### src/rtl/rom_rd_mport.sv
// Multi-channel read front-end: round-robin arbitration of N_CH address streams onto one
// single-port ROM, with a credit-controlled response FIFO per channel.
module rom_rd_mport #(
    parameter int unsigned N_CH      = 4,
    parameter int unsigned W_DATA    = 13,
    parameter int unsigned W_ADDR    = 12,
    parameter int unsigned RD_LAT    = 1,
    parameter int unsigned BUF_DEPTH = 3
) (
    input  logic                   clk_i,
    input  logic                   rst_ni,
    input  logic [N_CH-1:0]        addr_valid_i,
    output logic [N_CH-1:0]        addr_ready_o,
    input  logic [N_CH*W_ADDR-1:0] addr_data_i,
    output logic [N_CH-1:0]        data_valid_o,
    input  logic [N_CH-1:0]        data_ready_i,
    output logic [N_CH*W_DATA-1:0] data_o,
    output logic                   rom_en_o,
    output logic [W_ADDR-1:0]      rom_addr_o,
    input  logic [W_DATA-1:0]      rom_data_i
);
    localparam int unsigned PTR_W = (N_CH > 1) ? $clog2(N_CH) : 1;
    localparam int unsigned CNT_W = $clog2(BUF_DEPTH + 1);
    localparam int unsigned IDX_W = (BUF_DEPTH > 1) ? $clog2(BUF_DEPTH) : 1;
    localparam logic [CNT_W-1:0] CNT_MAX  = CNT_W'(BUF_DEPTH);
    localparam logic [IDX_W-1:0] IDX_LAST = IDX_W'(BUF_DEPTH - 1);
    localparam logic [PTR_W-1:0] PTR_LAST = PTR_W'(N_CH - 1);

    logic                run_q;
    logic [PTR_W-1:0]    rr_ptr_q, rr_ptr_d;
    logic [CNT_W-1:0]    cnt_q    [N_CH];
    logic [CNT_W-1:0]    cnt_d    [N_CH];
    logic [CNT_W-1:0]    occ_q    [N_CH];
    logic [CNT_W-1:0]    occ_d    [N_CH];
    logic [IDX_W-1:0]    wr_ptr_q [N_CH];
    logic [IDX_W-1:0]    wr_ptr_d [N_CH];
    logic [IDX_W-1:0]    rd_ptr_q [N_CH];
    logic [IDX_W-1:0]    rd_ptr_d [N_CH];
    logic [W_DATA-1:0]   mem_q    [N_CH][BUF_DEPTH];
    logic                tag_vld_q [RD_LAT];
    logic [PTR_W-1:0]    tag_id_q  [RD_LAT];
    logic [N_CH-1:0]     elig, push, pop;
    logic                gnt_any;
    logic [PTR_W-1:0]    gnt_id, cand;

    function automatic logic [IDX_W-1:0] idx_inc(input logic [IDX_W-1:0] p);
        return (p == IDX_LAST) ? '0 : p + IDX_W'(1);
    endfunction

    // Eligibility uses only registered credits, so data_ready never reaches addr_ready.
    always_comb begin
        elig = '0;
        for (int i = 0; i < N_CH; i++) begin
            elig[i] = run_q && addr_valid_i[i] && (cnt_q[i] < CNT_MAX);
        end
    end

    // Round-robin: scan downward so the candidate closest to rr_ptr wins.
    always_comb begin
        gnt_any = 1'b0;
        gnt_id  = '0;
        cand    = '0;
        for (int k = int'(N_CH) - 1; k >= 0; k--) begin
            cand = PTR_W'((int'(rr_ptr_q) + k) % int'(N_CH));
            if (elig[cand]) begin
                gnt_any = 1'b1;
                gnt_id  = cand;
            end
        end
    end

    always_comb begin
        addr_ready_o = '0;
        rom_en_o     = gnt_any;
        rom_addr_o   = '0;
        rr_ptr_d     = rr_ptr_q;
        if (gnt_any) begin
            addr_ready_o[gnt_id] = 1'b1;
            rom_addr_o           = addr_data_i[gnt_id*W_ADDR +: W_ADDR];
            rr_ptr_d             = (gnt_id == PTR_LAST) ? '0 : gnt_id + PTR_W'(1);
        end
    end

    // Response side: head of each FIFO is presented; data is zero while empty.
    always_comb begin
        data_valid_o = '0;
        data_o       = '0;
        for (int i = 0; i < N_CH; i++) begin
            if (occ_q[i] != '0) begin
                data_valid_o[i]              = 1'b1;
                data_o[i*W_DATA +: W_DATA]   = mem_q[i][rd_ptr_q[i]];
            end
        end
    end

    always_comb begin
        push = '0;
        pop  = '0;
        for (int i = 0; i < N_CH; i++) begin
            push[i]     = tag_vld_q[RD_LAT-1] && (tag_id_q[RD_LAT-1] == PTR_W'(i));
            pop[i]      = data_valid_o[i] && data_ready_i[i];
            cnt_d[i]    = cnt_q[i];
            occ_d[i]    = occ_q[i];
            wr_ptr_d[i] = push[i] ? idx_inc(wr_ptr_q[i]) : wr_ptr_q[i];
            rd_ptr_d[i] = pop[i]  ? idx_inc(rd_ptr_q[i]) : rd_ptr_q[i];
            if (addr_ready_o[i] && !pop[i]) begin
                cnt_d[i] = cnt_q[i] + CNT_W'(1);
            end else if (!addr_ready_o[i] && pop[i]) begin
                cnt_d[i] = cnt_q[i] - CNT_W'(1);
            end
            if (push[i] && !pop[i]) begin
                occ_d[i] = occ_q[i] + CNT_W'(1);
            end else if (!push[i] && pop[i]) begin
                occ_d[i] = occ_q[i] - CNT_W'(1);
            end
        end
    end

    // run_q holds off grants until the first edge after reset release.
    always_ff @(posedge clk_i or negedge rst_ni) begin
        if (!rst_ni) begin
            run_q    <= 1'b0;
            rr_ptr_q <= '0;
            for (int i = 0; i < N_CH; i++) begin
                cnt_q[i]    <= '0;
                occ_q[i]    <= '0;
                wr_ptr_q[i] <= '0;
                rd_ptr_q[i] <= '0;
            end
            for (int s = 0; s < RD_LAT; s++) begin
                tag_vld_q[s] <= 1'b0;
                tag_id_q[s]  <= '0;
            end
        end else begin
            run_q    <= 1'b1;
            rr_ptr_q <= rr_ptr_d;
            for (int i = 0; i < N_CH; i++) begin
                cnt_q[i]    <= cnt_d[i];
                occ_q[i]    <= occ_d[i];
                wr_ptr_q[i] <= wr_ptr_d[i];
                rd_ptr_q[i] <= rd_ptr_d[i];
            end
            tag_vld_q[0] <= gnt_any;
            tag_id_q[0]  <= gnt_id;
            for (int s = 1; s < RD_LAT; s++) begin
                tag_vld_q[s] <= tag_vld_q[s-1];
                tag_id_q[s]  <= tag_id_q[s-1];
            end
        end
    end

    always_ff @(posedge clk_i) begin
        for (int i = 0; i < N_CH; i++) begin
            if (push[i]) begin
                mem_q[i][wr_ptr_q[i]] <= rom_data_i;
            end
        end
    end

    // Credits make a write into a full FIFO impossible.
    always_ff @(posedge clk_i) begin
        for (int i = 0; i < N_CH; i++) begin
            assert (!(rst_ni && push[i] && (occ_q[i] == CNT_MAX)));
        end
    end
endmodule

### config.mk
export PLATFORM = asap7
export DESIGN_NAME = rom_rd_mport
export DESIGN_NICKNAME = d
export VERILOG_FILES = /design/src/rtl/rom_rd_mport.sv
export SDC_FILE = /design/constraint.sdc
export NUM_CORES = 1
export LEC_CHECK = 0
export ABC_AREA = 1
export BUFFER_PORTS_ARGS = -buffer_cell BUFx4_ASAP7_75t_R
export CORE_ASPECT_RATIO = 0.5
export CORE_MARGIN = 1
export CORE_UTILIZATION = 53
export CORNER = BC
export CTS_CLUSTER_SIZE = 20
export DETAILED_ROUTE_END_ITERATION = 16
export PLACE_DENSITY = 0.78
export SLEW_MARGIN = 20
export SYNTH_ARGS = -nofsm -noshare
export SYNTH_HDL_FRONTEND = slang
export SYNTH_SLANG_ARGS = --single-unit
export TNS_END_PERCENT = 50
### constraint.sdc
# times in ps, capacitances in fF
create_clock -name clk_i -period 280 [get_ports clk_i]
set_clock_uncertainty 20 [all_clocks]
set_input_delay 14 -clock clk_i [delete_from_list [all_inputs] [get_ports clk_i]]
set_output_delay 14 -clock clk_i [all_outputs]
set_load 1 [all_outputs]
==> Word-level counts from Yosys, hierarchy flattened <==
Memory sizes are Yosys's and may differ from the RTL's.
Cells that the tools add are included.
{ "totals": {"ff_bits": 38, "ramBits": 156, "input_bits": 71, "out_inout_bits": 73, "mem_count": 1} }
{ "mem_list": {"columns": ["memory", "words", "width", "rd", "rd_ports_with_merged_regs", "write_ports", "line_no", "rtl"], "rows": [
  ["mem_q", 4, 39, 4, 0, 1, "39", "logic [W_DATA-1:0] mem_q [N_CH][BUF_DEPTH];"]
]} }
{ "classes": {"addsub": 28, "n_mul": 1, "magnitude_cmp": 22, "n_eq_ne": 12, "shift": 1, "n_mux": 90, "bitwise_logic": 8, "n_reduce_logical": 65} }
{ "op_table": {"columns": ["operator", "n"], "rows": [
  ["two-way mux 39 bit", 10],
  ["two-way mux 13 bit", 16],
  ["OR reduction 39 bit", 3],
  ["binary-select mux 13 bit (select 2 bit)", 4],
  ["demux 13 bit (select 2 bit)", 4],
  ["two-way mux 2 bit", 32],
  ["indexed part select 48 x 7 -> 12 bit", 1],
  ["logical AND 1 bit", 37],
  ["adder 2 x 1 -> 2 bit (second input constant)", 18],
  [">= comparator 3 bit (second input constant)", 8],
  ["NOT 2 -> 3 bit", 8],
  ["nonzero test 2 bit", 12],
  ["equality test 2 bit (second input constant)", 11],
  ["two-way mux 1 bit", 17],
  ["subtractor 2 x 1 -> 2 bit (second input constant)", 8],
  ["< comparator 2 x 3 -> 1 bit (second input constant)", 5],
  ["logical NOT 1 bit", 12],
  ["< comparator 3 x 1 -> 1 bit (second input constant)", 4],
  ["two-way mux 12 bit", 1],
  ["binary-select mux 1 bit (select 2 bit)", 4],
  ["< comparator 2 bit (second input constant)", 4],
  ["adder 2 bit (second input constant)", 2],
  ["multiplier 2 x 2 -> 4 bit (second input constant)", 1],
  ["two-way mux 4 bit", 1],
  ["other kinds (4)", 4]
]} }

==> Depth between registers and ports, before layout <==
Gate-level depths: netlist (run 1).
{ "logic_depth": {"depth_word": 17, "ltp_mapped": 14, "ltp_nobuf": 14} }

==> Worst setup path before layout (run 1) <==
No wires, ideal clock.
{ "synth_timing": {"kind": "reg2reg", "start": "register run_q", "end": "register cnt_q[3] in the netlist's numbering", "setup_ps": 14.9, "t_arrival_ps": 249.9, "t_required_ps": 245.1, "path_slack_ps": -4.8, "path_stages_with_launch": 14, "path_buffers": 0, "period_less_slack_ps": 284.8, "cell_sequence": "DFFASRHQNx1 > INVx3 > NAND2x1 > OAI21x1 > AOI21x1 > NOR2x1 > INVx1 > OAI21x1 > NAND2x1 > NAND2x2 > NOR2x2 > XOR2x2 > NOR2x1 > NOR2x1"} }
{ "synth_between": {"elab_chain_len": 16} }
{ "synth_lines": {"columns": ["item", "line_no", "rtl"], "rows": [
  ["start: declaration", "29", "logic run_q;"],
  ["start signal: assignment", "122", "run_q <= 1'b0;"],
  ["start signal: assignment", "135", "run_q <= 1'b1;"],
  ["logical AND 1 bit (2 in a row)", "54", "elig[i] = run_q && addr_valid_i[i] && (cnt_q[i] < CNT_MAX);"],
  ["binary-select mux 1 bit (select 2 bit)", "65", "if (elig[cand]) begin"],
  ["two-way mux 1 bit (implied by the code)", "65", null],
  ["two-way mux 2 bit (3 in a row)", "65", null],
  ["two-way mux 2 bit *", "65", null],
  ["named net gnt_id[0]", "44", "logic [PTR_W-1:0] gnt_id, cand;"],
  ["< comparator 2 x 3 -> 1 bit (implied by the code) / >= comparator 2 x 1 -> 1 bit (equally long branches)", "78", "addr_ready_o[gnt_id] = 1'b1;"],
  ["logical AND 1 bit (implied by the code)", "78", null],
  ["two-way mux 1 bit (implied by the code)", "78", null],
  ["demux 1 bit (select 2 bit) *", "78", null],
  ["two-way mux 4 bit *", "77", "if (gnt_any) begin"],
  ["logical NOT 1 bit", "108", "end else if (!addr_ready_o[i] && pop[i]) begin"],
  ["logical AND 1 bit", "108", null],
  ["nonzero test 2 bit (no line)", null, null],
  ["end signal: indexed assignment", "138", "cnt_q[i] <= cnt_d[i];"],
  ["end: declaration", "31", "logic [CNT_W-1:0] cnt_q [N_CH];"]
]} }
Mark *: on every way through the listed nets, which the timed path passes. The rest lies on a longest branch. The select of a mux whose other input is x is not followed.
A chain may end at the register's enable or synchronous reset.

==> Worst setup path after layout (run 1) <==
{ "layout_timing": {"start": "register rr_ptr_q[0]", "end": "output rom_addr_o[2]"} }
{ "layout_between": {"elab_chain_len": 10} }
{ "layout_lines": {"columns": ["item", "line_no", "rtl"], "rows": [
  ["start: declaration", "30", "logic [PTR_W-1:0] rr_ptr_q, rr_ptr_d;"],
  ["start signal: assignment", "136", "rr_ptr_q <= rr_ptr_d;"],
  ["adder 2 bit", "64", "cand = PTR_W'((int'(rr_ptr_q) + k) % int'(N_CH));"],
  ["binary-select mux 1 bit (select 2 bit)", "65", null],
  ["two-way mux 1 bit (implied by the code)", "65", null],
  ["two-way mux 2 bit (3 in a row)", "65", null],
  ["two-way mux 2 bit *", "65", null],
  ["named net gnt_id[0]", "44", null],
  ["multiplier 2 x 2 -> 4 bit *", "79", "rom_addr_o = addr_data_i[gnt_id*W_ADDR +: W_ADDR];"],
  ["indexed part select 48 x 7 -> 12 bit *", "79", null],
  ["two-way mux 12 bit *", "77", null],
  ["end: declaration", "19", "output logic [W_ADDR-1:0] rom_addr_o,"]
]} }
Marks and branches as above.

==> results of run 1 <==
repair_timing:
item,4_1_cts,5_1_grt
endpoints found under the hold margin,209,0
gates resized for setup,21,20
hold buffers,72,0
setup endpoints to repair,25,51
setup buffers,0,6
pin swaps,20,15
cloned,1,1
power by group:
part           total [mW]  switching, mW  internal, mW
Combinational        4.41           2.03          2.39
Sequential           2.31          0.382          1.93
Clock                1.18          0.452         0.724
layout by cell type, fill, tap and decap left out, types with 12 or more instances in the layout:
| cell | n |
|---|---|
| AND2x2 | 64 |
| AND3x1 | 19 |
| AO21x1 | 231 |
| AO22x1 | 50 |
| AOI21x1 | 34 |
| AOI22x1 | 24 |
| BUFx16f | 16 |
| BUFx2 | 74 |
| BUFx3 | 58 |
| BUFx4 | 127 |
| BUFx4f | 18 |
| DFFASRHQNx1 | 38 |
| DFFHQNx1 | 156 |
| INVx1 | 209 |
| NAND2x1 | 12 |
| NOR2x1 | 202 |
| OAI21x1 | 18 |
| TIEHIx1 | 39 |
worst reg2reg max path, delay by kind of cell (launching register included):
family	cells	stage delay, ps
buffers and inverters	3	55
and+or+nand+nor	4	64
DFF	1	55
AOI/OAI and AO/OA	2	21
xor gates and xnor gates	3	72
state kept, by name, indices dropped and copies added (netlist names):
name and flops:
run_q 1, occ_q 8, rr_ptr_q 2, wr_ptr_q 8
cnt_q 8, tag_vld_q 1, mem_q 156, tag_id_q 2
rd_ptr_q 8
final cells by class:
cell class              instances  area share [%]
clock inverters                 6           0.490
flip-flops and latches        194            33.5
tie cells                      39           0.955
well taps                      86            1.40
repair inverters                1          0.0490
repair buffers                282            14.8
multi-input cells             707            39.4
clock buffers                  26            3.93
inverters                     216            5.39
cells by family after synthesis:
kind of cell,count (synthesis)
and+or+nand+nor,326
xor gates and xnor gates,21
other,1
DFF,194
AOI/OAI and AO/OA,360
buffers and inverters,290
routing by layer:
metal  GRT usage [%]  vias up  wire (um)
M5              2.06        2         63
M7                 0        -          0
M3              21.3      512       1460
M1                 -     4261          -
M2              23.0     5542       1100
M4              3.70       91        295
M6                 0        0          0
worst paths after layout:
check / start / cells past startpoint / to / slack (ps)
setup / recovery: rr_ptr_q[0] / 13 / rom_addr_o[2] / -68
hold / removal: data_ready_i[2] / 7 / occ_q[3] / 4
setup reg to reg: rr_ptr_q[0] / 12 / cnt_q[0] / -23
hold reg to reg: mem_q[2][31] / 2 / mem_q[2][31] / 30
max in group asynchronous: rst_ni / 5 / occ_q[0] / 193
min in group asynchronous: rst_ni / 5 / rd_ptr_q[6] / 5
==> results_dict.tcl, run 1 <==
set metrics [dict create \
    area_growth_syn_to_layout_pct 23.1 \
    pin_count 144 \
    setup_slack_ps -68.1 \
    postSynthCellCount 1192 \
    clk_latency_ps 59 \
    dp_hpwl_um 2030 \
    maxCapViolations 0 \
    synth_compound_area_share_pct 25.3 \
    ys_top_cells_by_area "DFFHQNx1 (31%), AO21x1 (14%), NOR2x1 (13%)" \
    cp.buffers_inverters 4 \
    antenna_cells 0 \
    layout.nets 1529 \
    fmax_ghz 2.87 \
    endpoint_kind "primary output" \
    drc 0 \
    vias 10408 \
    grt_start_max_net_pins 39 \
    tightest_slew_ps 150 \
    violations "setup timing" \
    design.core.area_um2 271 \
    fp.dieW_um 25.4 \
    initial_core_util_pct 53.6 \
    place_area_um2 164 \
    syn_area_um2 145 \
    drive_gt1_share_pct 28.6 \
    cp.required_ps 246 \
    cts_root_buffer "BUFx8" \
    p_leak_nw 106 \
    crit_chain "BUFx3 -> XNOR2x1 -> INVx2 -> AOI21x1 -> NOR2x1 -> AOI21x1 -> NAND2x2 -> NAND2x2 -> NOR2x2 -> BUFx6f -> AOI22x1 -> AOI21x1 -> BUFx4f" \
    status "complete, but fails checks" \
    synth_fa_ha_area_share_pct 0 \
    fin_hold_ws_ps 3.74 \
    drt-total-wl_um 2920 \
    fillers 1331 \
    multi_input_area_um2 70.4 \
    cts_tree "done" \
    worst_path_largest_cell_delay_ps 55 \
    viasPerCell 6.68 \
    ys_ff_latch 194 \
    holdCritPathClass "in2reg" \
    synth.avg_cell_area_um2 0.122 \
    yosysTopAreaCell "DFFHQNx1" \
    grt-ovfl-total 0 \
    synthFlopType "DFFHQNx1" \
    seqCellArea_um2 59.9 \
    first_global_vias 10048 \
    fin_tns_setup_ps -1102 \
    grtUsageTotal_pct 10.3 \
    slowest_stage "DFFASRHQNx1" \
    drtIter0Drc 234 \
    critPathTopFamily "buffers and inverters" \
    ys_seq_area_share_pct 41.3 \
    cts_buffers 17 \
    die_h_um 13.7 \
    ant_nets 0 \
    hold_viol_final 0 \
    drv_slew 0 \
    worstSetupPathType "reg2out" \
    dr.pass1.iters 3 \
    rsz0062_at_grt "yes" \
    synth.most_common_cell "AO21x1" \
    yosysUniqueCellTypes 29 \
    async_reset_ff_share_pct 19.6 \
    maxSlewHeadroom_pct 53.2 \
    dieArea_um2 348 \
    period_share_pct 124 \
    total_power_mw 7.90 \
    critPathLaunchType "flop" \
    cp.arrival_ps 314 \
    synth-xor-area-share_pct 2.34 \
    fin_area_um2 179 \
    synth_comb_area_leader "compound AO/OA/AOI/OAI gates" \
    cp_common_cell "AOI21x1" \
    place_worst_setup_slack_ps -11.1 \
    numPlacedInstances 1446 \
    cts-htree-levels 4 \
    clock-sinks 194 \
    peakVddDrop_mv 16.0 \
    synth_common_cells "AO21x1 (231), INVx1 (211), NOR2x1 (208)" \
    yosys_warnings 1 \
    period_needed_ps 348 \
    wl_per_cell_um 1.88 \
    cp_max_fo 8 \
    post-route-util_pct 66.0 \
    io_buffer_count 143 \
    finalSetupViolations 24 \
    p_per_area_nw_per_um2 44200 \
    gp_congestion 0.565 \
    rows 43 \
    max-clock-path-buffers 2 \
    grt_pass1_wl_um 4730 \
    stdcell_count 1557 \
    synth_top_cell_area_share_pct 31.4 \
    clk_pin_slew_ps 12 \
    yosys.area_share.simple_pct 20.5 \
]
No activity file was read; power rests on OpenSTA's default activity.
==> run 2: changes to the inputs <==
--- a/config.mk
+++ b/config.mk
@@ -13,7 +13,7 @@
 export CORNER = BC
 export CTS_CLUSTER_SIZE = 20
 export DETAILED_ROUTE_END_ITERATION = 16
-export PLACE_DENSITY = 0.78
+export PLACE_DENSITY_LB_ADDON = 0.2
 export SLEW_MARGIN = 20
 export SYNTH_ARGS = -nofsm -noshare
 export SYNTH_HDL_FRONTEND = slang
==> run 2 against run 1 <==
- the flow still finishes with violations (setup timing)
- flip-flop and latch count stayed put
- total power is 2.1% higher
- combinational power is 4% higher
- sequential power hardly changed
- critical endpoint is now rom_addr_o[1]
==> results_dict.tcl, run 2 (same netlist as run 1, synthesis figures left out) <==
set metrics [dict create \
    grt_start_max_net_pins 39 \
    wl_per_cell_um 1.88 \
    drc 0 \
    reg2reg_slack_ps -45 \
    antenna_cells 0 \
    holdPathStages 5 \
    vias 10419 \
    regToRegEndpoint "cnt_q[1]" \
    design.core.area_um2 271 \
    drv_slew 0 \
    rsz0062_at_grt "yes" \
    p_sw_mw 2.87 \
    clk_pin_slew_ps 13 \
    gp_congestion 0.569 \
    grt-ovfl-total 0 \
    hold_start "rom_data_i[9]" \
    critPathLaunchType "flop" \
    viasPerCell 6.62 \
    wl_m3_um 1420 \
    fin_hold_ws_ps 3.62 \
    maxCapViolations 0 \
    dr.pass1.iters 3 \
    dieArea_um2 348 \
    period_needed_ps 348 \
    cts_root_buffer "BUFx8" \
    first_global_vias 10121 \
    hold_viol_final 0 \
    power_frac_seq_pct 28.6 \
    total_power_mw 8.07 \
    drt-total-wl_um 2950 \
    dp_hpwl_um 2060 \
    cp.required_ps 246 \
    wl_m4_um 331 \
    p_sw_share_pct 35.6 \
    clock-sinks 194 \
    clk_latency_ps 61 \
    cts_buffers 17 \
    worst_r2r_path_depth 18 \
    holdCritPathClass "in2reg" \
    violations "setup timing" \
    cts_tree "done" \
    setup_slack_ps -68.2 \
    initial_core_util_pct 53.6 \
    endpoint_kind "primary output" \
    layout.nets 1545 \
    cp_max_fo 8 \
    pin_count 144 \
    period_share_pct 124 \
    p_leak_nw 108 \
    max-clock-path-buffers 2 \
    layout_common_cells "AO21x1 (231), INVx1 (207), NOR2x1 (203), DFFHQNx1 (156), BUFx4 (128)" \
    cp.arrival_ps 314 \
    largest_reg_flops 156 \
    layout_commonest_cell "AO21x1" \
    cts-htree-levels 4 \
    worstSetupPathType "reg2out" \
    die_h_um 13.7 \
    clkPwrFrac_pct 14.8 \
    power_frac_comb_pct 56.6 \
    ant_nets 0 \
    finalSetupViolations 25 \
    area_growth_syn_to_layout_pct 24.3 \
    fmax_ghz 2.87 \
    post-route-util_pct 66.6 \
    timing.rr.start "cnt_q[5]" \
    drive_gt1_share_pct 29.5 \
    tightest_slew_ps 129 \
    p_per_area_nw_per_um2 44700 \
    maxSlewHeadroom_pct 59.8 \
    grtUsageTotal_pct 10.4 \
    fp.dieW_um 25.4 \
    drtIter0Drc 192 \
    whs_endpoint "mem_q[3][9]" \
    peakVddDrop_mv 14.7 \
    status "complete, but fails checks" \
    internal_power_mw 5.20 \
    grt_pass1_wl_um 4800 \
    io_buffer_count 143 \
    wl_m2_um 1120 \
    rows 43 \
]
run 2: cell count changes in the layout (fill, tap and decap cells not counted), sizes merged:
cell | previous run | this run
INV | 222 | 219
BUF | 308 | 327
run 2: routing by layer:
layer  share of wire (%)  up-vias  GRT usage (%)
M1                     -     4291              -
M5                   2.5        0           2.22
M3                    48      529           21.0
M7                     0        -              0
M4                    11       93           3.51
M2                    38     5506           24.1
M6                     0        0              0
run 2: cell type report:
| cell class | instances | area, um^2 |
|---|---|---|
| multi-input cells | 707 | 70.4 |
| fillers | 1366 | 90.5 |
| repair buffers | 298 | 28.0 |
| clock inverters | 3 | 0.496 |
| tie cells | 39 | 1.71 |
| flip-flops and latches | 194 | 59.9 |
| well taps | 86 | 2.51 |
| inverters | 216 | 9.67 |
| clock buffers | 29 | 7.55 |
| repair inverters | 1 | 0.0875 |
run 2: critical path, stage by stage (launching register included):
cell and delay [ps]:
DFFASRHQNx1 52, BUFx3 19, XNOR2x1 21, INVx2 12
AOI21x1 16, NOR2x1 11, AOI21x1 16, NAND2x2 12
NAND2x2 17, NOR2x2 15, BUFx6f 19, AOI22x1 13
AOI21x1 9, BUFx4f 16
run 2: power groups by stage:
stage / registers, mW / logic, mW / clock network [mW]
floorplan: 2.31 / 3.19 / 0
global placement: 2.33 / 4.20 / 0
detailed placement: 2.33 / 4.24 / 0
CTS: 2.31 / 4.44 / 1.20
global route: 2.34 / 4.78 / 1.23
finish: 2.31 / 4.57 / 1.19
run 2: worst max path at each step:
stage          slack (ps)        start  depth (start not counted)            end
2_1_floorplan          -5        run_q                         13       cnt_q[3]
3_3_place_gp           -4        run_q                         14  rom_addr_o[4]
3_5_place_dp           -8        run_q                         14  rom_addr_o[7]
4_1_cts               -66  rr_ptr_q[0]                         13  rom_addr_o[7]
5_1_grt               -80  rr_ptr_q[0]                         13  rom_addr_o[4]
6_report              -68  rr_ptr_q[0]                         13  rom_addr_o[1]
run 2: metrics by stage:
stage	instances	TNS, ps	worst slack, ps	cell area [um^2]
floorplan	1230	-37.9	-4.79	147
global placement	1447	-39.7	-3.78	164
detailed placement	1447	-99.1	-8.38	164
CTS	1558	-1136	-66.5	178
global route	1573	-1488	-79.9	180
finish	1573	-1146	-68.2	180
run 2: repair_timing:
| action | 4_1_cts | 5_1_grt |
|---|---|---|
| setup buffers | 6 | 17 |
| cloned | 1 | 2 |
| hold buffers | 72 | 1 |
| pin swaps | 21 | 22 |
| hold endpoints to repair | 209 | 2 |
| endpoints found under the setup margin | 36 | 59 |
| gates resized for setup | 25 | 20 |
==> run 3: changes to the inputs <==
--- a/config.mk
+++ b/config.mk
@@ -6,10 +6,11 @@
 export NUM_CORES = 1
 export LEC_CHECK = 0
 export ABC_AREA = 1
+export ABC_CLOCK_PERIOD_IN_PS = 280
 export BUFFER_PORTS_ARGS = -buffer_cell BUFx4_ASAP7_75t_R
 export CORE_ASPECT_RATIO = 0.5
 export CORE_MARGIN = 1
-export CORE_UTILIZATION = 53
+export CORE_UTILIZATION = 48
 export CORNER = BC
 export CTS_CLUSTER_SIZE = 20
 export DETAILED_ROUTE_END_ITERATION = 16
==> run 3 against run 2 <==
- the run still ends with setup timing unresolved
- routed wire length is 0.98% higher
- cell count shrank 0.64%
- die area increased by 9.2%
- clock power barely moved
- total power shrank 1.1%
- sequential power barely moved
- via count shrank 0.93%
- critical path depth stayed put
- combinational power is 2% lower
- largest cell class unchanged
- highest routed layer unchanged
==> results_dict.tcl, run 3 (same netlist as run 1, synthesis figures left out) <==
set metrics [dict create \
    ant_nets 0 \
    viasPerCell 6.60 \
    fmax_ghz 2.87 \
    layout_common_cells "AO21x1 (231), INVx1 (209), NOR2x1 (201), DFFHQNx1 (156), BUFx4 (130)" \
    p_leak_nw 107 \
    power_frac_comb_pct 55.9 \
    maxCapViolations 0 \
    setup_slack_ps -67.9 \
    slowest_stage "DFFASRHQNx1" \
    stdcell_count 1563 \
    dieArea_um2 380 \
    fp.dieW_um 26.6 \
    largest_reg_flops 156 \
    cp_common_cell "AOI21x1" \
    cts_root_buffer "BUFx8" \
    cp.buffers_inverters 5 \
    worst_path_largest_cell_delay_ps 52 \
    dp_hpwl_um 2050 \
    finalSetupViolations 24 \
    p_per_area_nw_per_um2 44500 \
    p_sw_mw 2.87 \
    design.core.area_um2 298 \
    crit_chain "BUFx3 -> XNOR2x1 -> INVx2 -> AOI21x1 -> NOR2x1 -> AOI21x1 -> BUFx3 -> NAND2x1 -> AOI21x1 -> BUFx6f -> AOI22x1 -> AOI21x1 -> BUFx4f" \
    numPlacedInstances 1444 \
    fillers 1495 \
    die_h_um 14.3 \
    layout.nets 1531 \
    first_global_vias 9951 \
    grtUsageTotal_pct 9.74 \
    clk_pin_slew_ps 11 \
    clk_latency_ps 59 \
    violations "setup timing" \
    drv_slew 0 \
    peakVddDrop_mv 13.3 \
    cts_tree "done" \
    rows 45 \
    wl_m2_um 1180 \
    clock-sinks 194 \
    timing.rr.start "rr_ptr_q[0]" \
    reg2reg_slack_ps -17 \
    gp_congestion 0.560 \
    clkPwrFrac_pct 15.1 \
    maxSlewHeadroom_pct 55.3 \
    fin_area_um2 179 \
    cts_buffers 17 \
    tightest_slew_ps 143 \
    max-clock-path-buffers 2 \
    post-route-util_pct 60.2 \
    holdCritPathClass "in2async" \
    worst_r2r_path_depth 12 \
    grt_pass1_wl_um 4790 \
    critPathLaunchType "flop" \
    cp_max_fo 8 \
    grt_start_max_net_pins 39 \
    drtIter0Drc 153 \
    period_share_pct 124 \
    cp.required_ps 246 \
    pin_count 144 \
    drt-total-wl_um 2980 \
    worstSetupPathType "reg2out" \
    hold_viol_final 0 \
    p_sw_share_pct 35.9 \
    period_needed_ps 348 \
    antenna_cells 0 \
    dr.pass1.iters 4 \
    wl_m4_um 288 \
    rsz0062_at_grt "yes" \
    wl_m3_um 1430 \
    drc 0 \
    drive_gt1_share_pct 28.7 \
    cp.arrival_ps 314 \
    critPathTopFamily "buffers and inverters" \
    grt-ovfl-total 0 \
    cts-htree-levels 4 \
    internal_power_mw 5.12 \
    status "complete, but fails checks" \
    area_growth_syn_to_layout_pct 23.7 \
    power_frac_seq_pct 28.9 \
    io_buffer_count 143 \
    place_area_um2 164 \
    initial_core_util_pct 48.7 \
    wl_per_cell_um 1.91 \
    crit_cells 13 \
    fin_tns_setup_ps -1054 \
    regToRegEndpoint "cnt_q[0]" \
    endpoint_kind "primary output" \
    layout_commonest_cell "AO21x1" \
    vias 10322 \
]
[run 3: per-layer routing]
metal | share of wire [%] | global-route usage [%] | vias to the layer above
M1 | - | - | 4265
M2 | 40 | 22.0 | 5476
M3 | 48 | 19.4 | 488
M4 | 9.7 | 3.25 | 93
M5 | 2.7 | 2.74 | 0
M6 | 0 | 0 | 0
M7 | 0 | 0 | -
[run 3: how the worst max path moves through the flow]
stage           startpoint  slack (ps)              to
2_1_floorplan        run_q          -5        cnt_q[3]
3_3_place_gp   rr_ptr_q[0]          -8        cnt_q[1]
3_5_place_dp   rr_ptr_q[0]         -13        cnt_q[1]
4_1_cts        rr_ptr_q[0]         -67  rom_addr_o[10]
5_1_grt        rr_ptr_q[0]         -77   rom_addr_o[1]
6_report       rr_ptr_q[0]         -68   rom_addr_o[1]
[run 3: cell type report]
class / count / area, um^2 / share of cell area, %
Inverter: 216 / 9.62 / 5.36
Timing Repair Buffer: 284 / 26.8 / 14.9
Clock buffer: 26 / 7.38 / 4.11
Timing Repair inverter: 1 / 0.0729 / 0.0406
Tap cell: 90 / 2.62 / 1.46
Clock inverter: 6 / 0.962 / 0.536
Tie cell: 39 / 1.71 / 0.951
Multi-Input combinational cell: 707 / 70.4 / 39.2
Sequential cell: 194 / 59.9 / 33.4
[run 3: what timing repair did]
item | in CTS | in global routing
setup buffers | 7 | 13
endpoints found under the hold margin | 209 | 0
resized for setup | 26 | 10
hold buffers | 71 | 0
setup endpoints to repair | 31 | 54
cloned | 1 | 0
pin swaps | 36 | 16
[run 3: metrics by stage]
step | hold WS (ps) | power, mW | setup slack, ps
2_1_floorplan | -22.9 | 5.50 | -4.79
3_3_place_gp | 5.23 | 6.50 | -8.01
3_5_place_dp | 6.17 | 6.56 | -13.0
4_1_cts | 0.149 | 7.95 | -67.5
5_1_grt | 1.02 | 8.26 | -77.3
6_report | 2.40 | 7.99 | -67.9
[run 3: worst reg2reg max path, stage by stage, from the launching register on]
cell and delay, ps:
DFFASRHQNx1 52, BUFx3 21, XNOR2x1 22, INVx2 13, AOI21x1 12, NOR2x1 13, AOI21x1 14, NAND2x2 15
NAND2x2 12, NAND2x2 19, BUFx3 19, XOR2x2 27, XNOR2x2 21
[run 3: power groups by stage]
| stage | Sequential (mW) | Clock [mW] | Combinational [mW] |
|---|---|---|---|
| after global placement | 2.33 | 0 | 4.17 |
| after floorplan | 2.31 | 0 | 3.19 |
| after CTS | 2.31 | 1.22 | 4.42 |
| final | 2.31 | 1.21 | 4.47 |
| after global routing | 2.34 | 1.25 | 4.67 |
| after detailed placement | 2.34 | 0 | 4.22 |
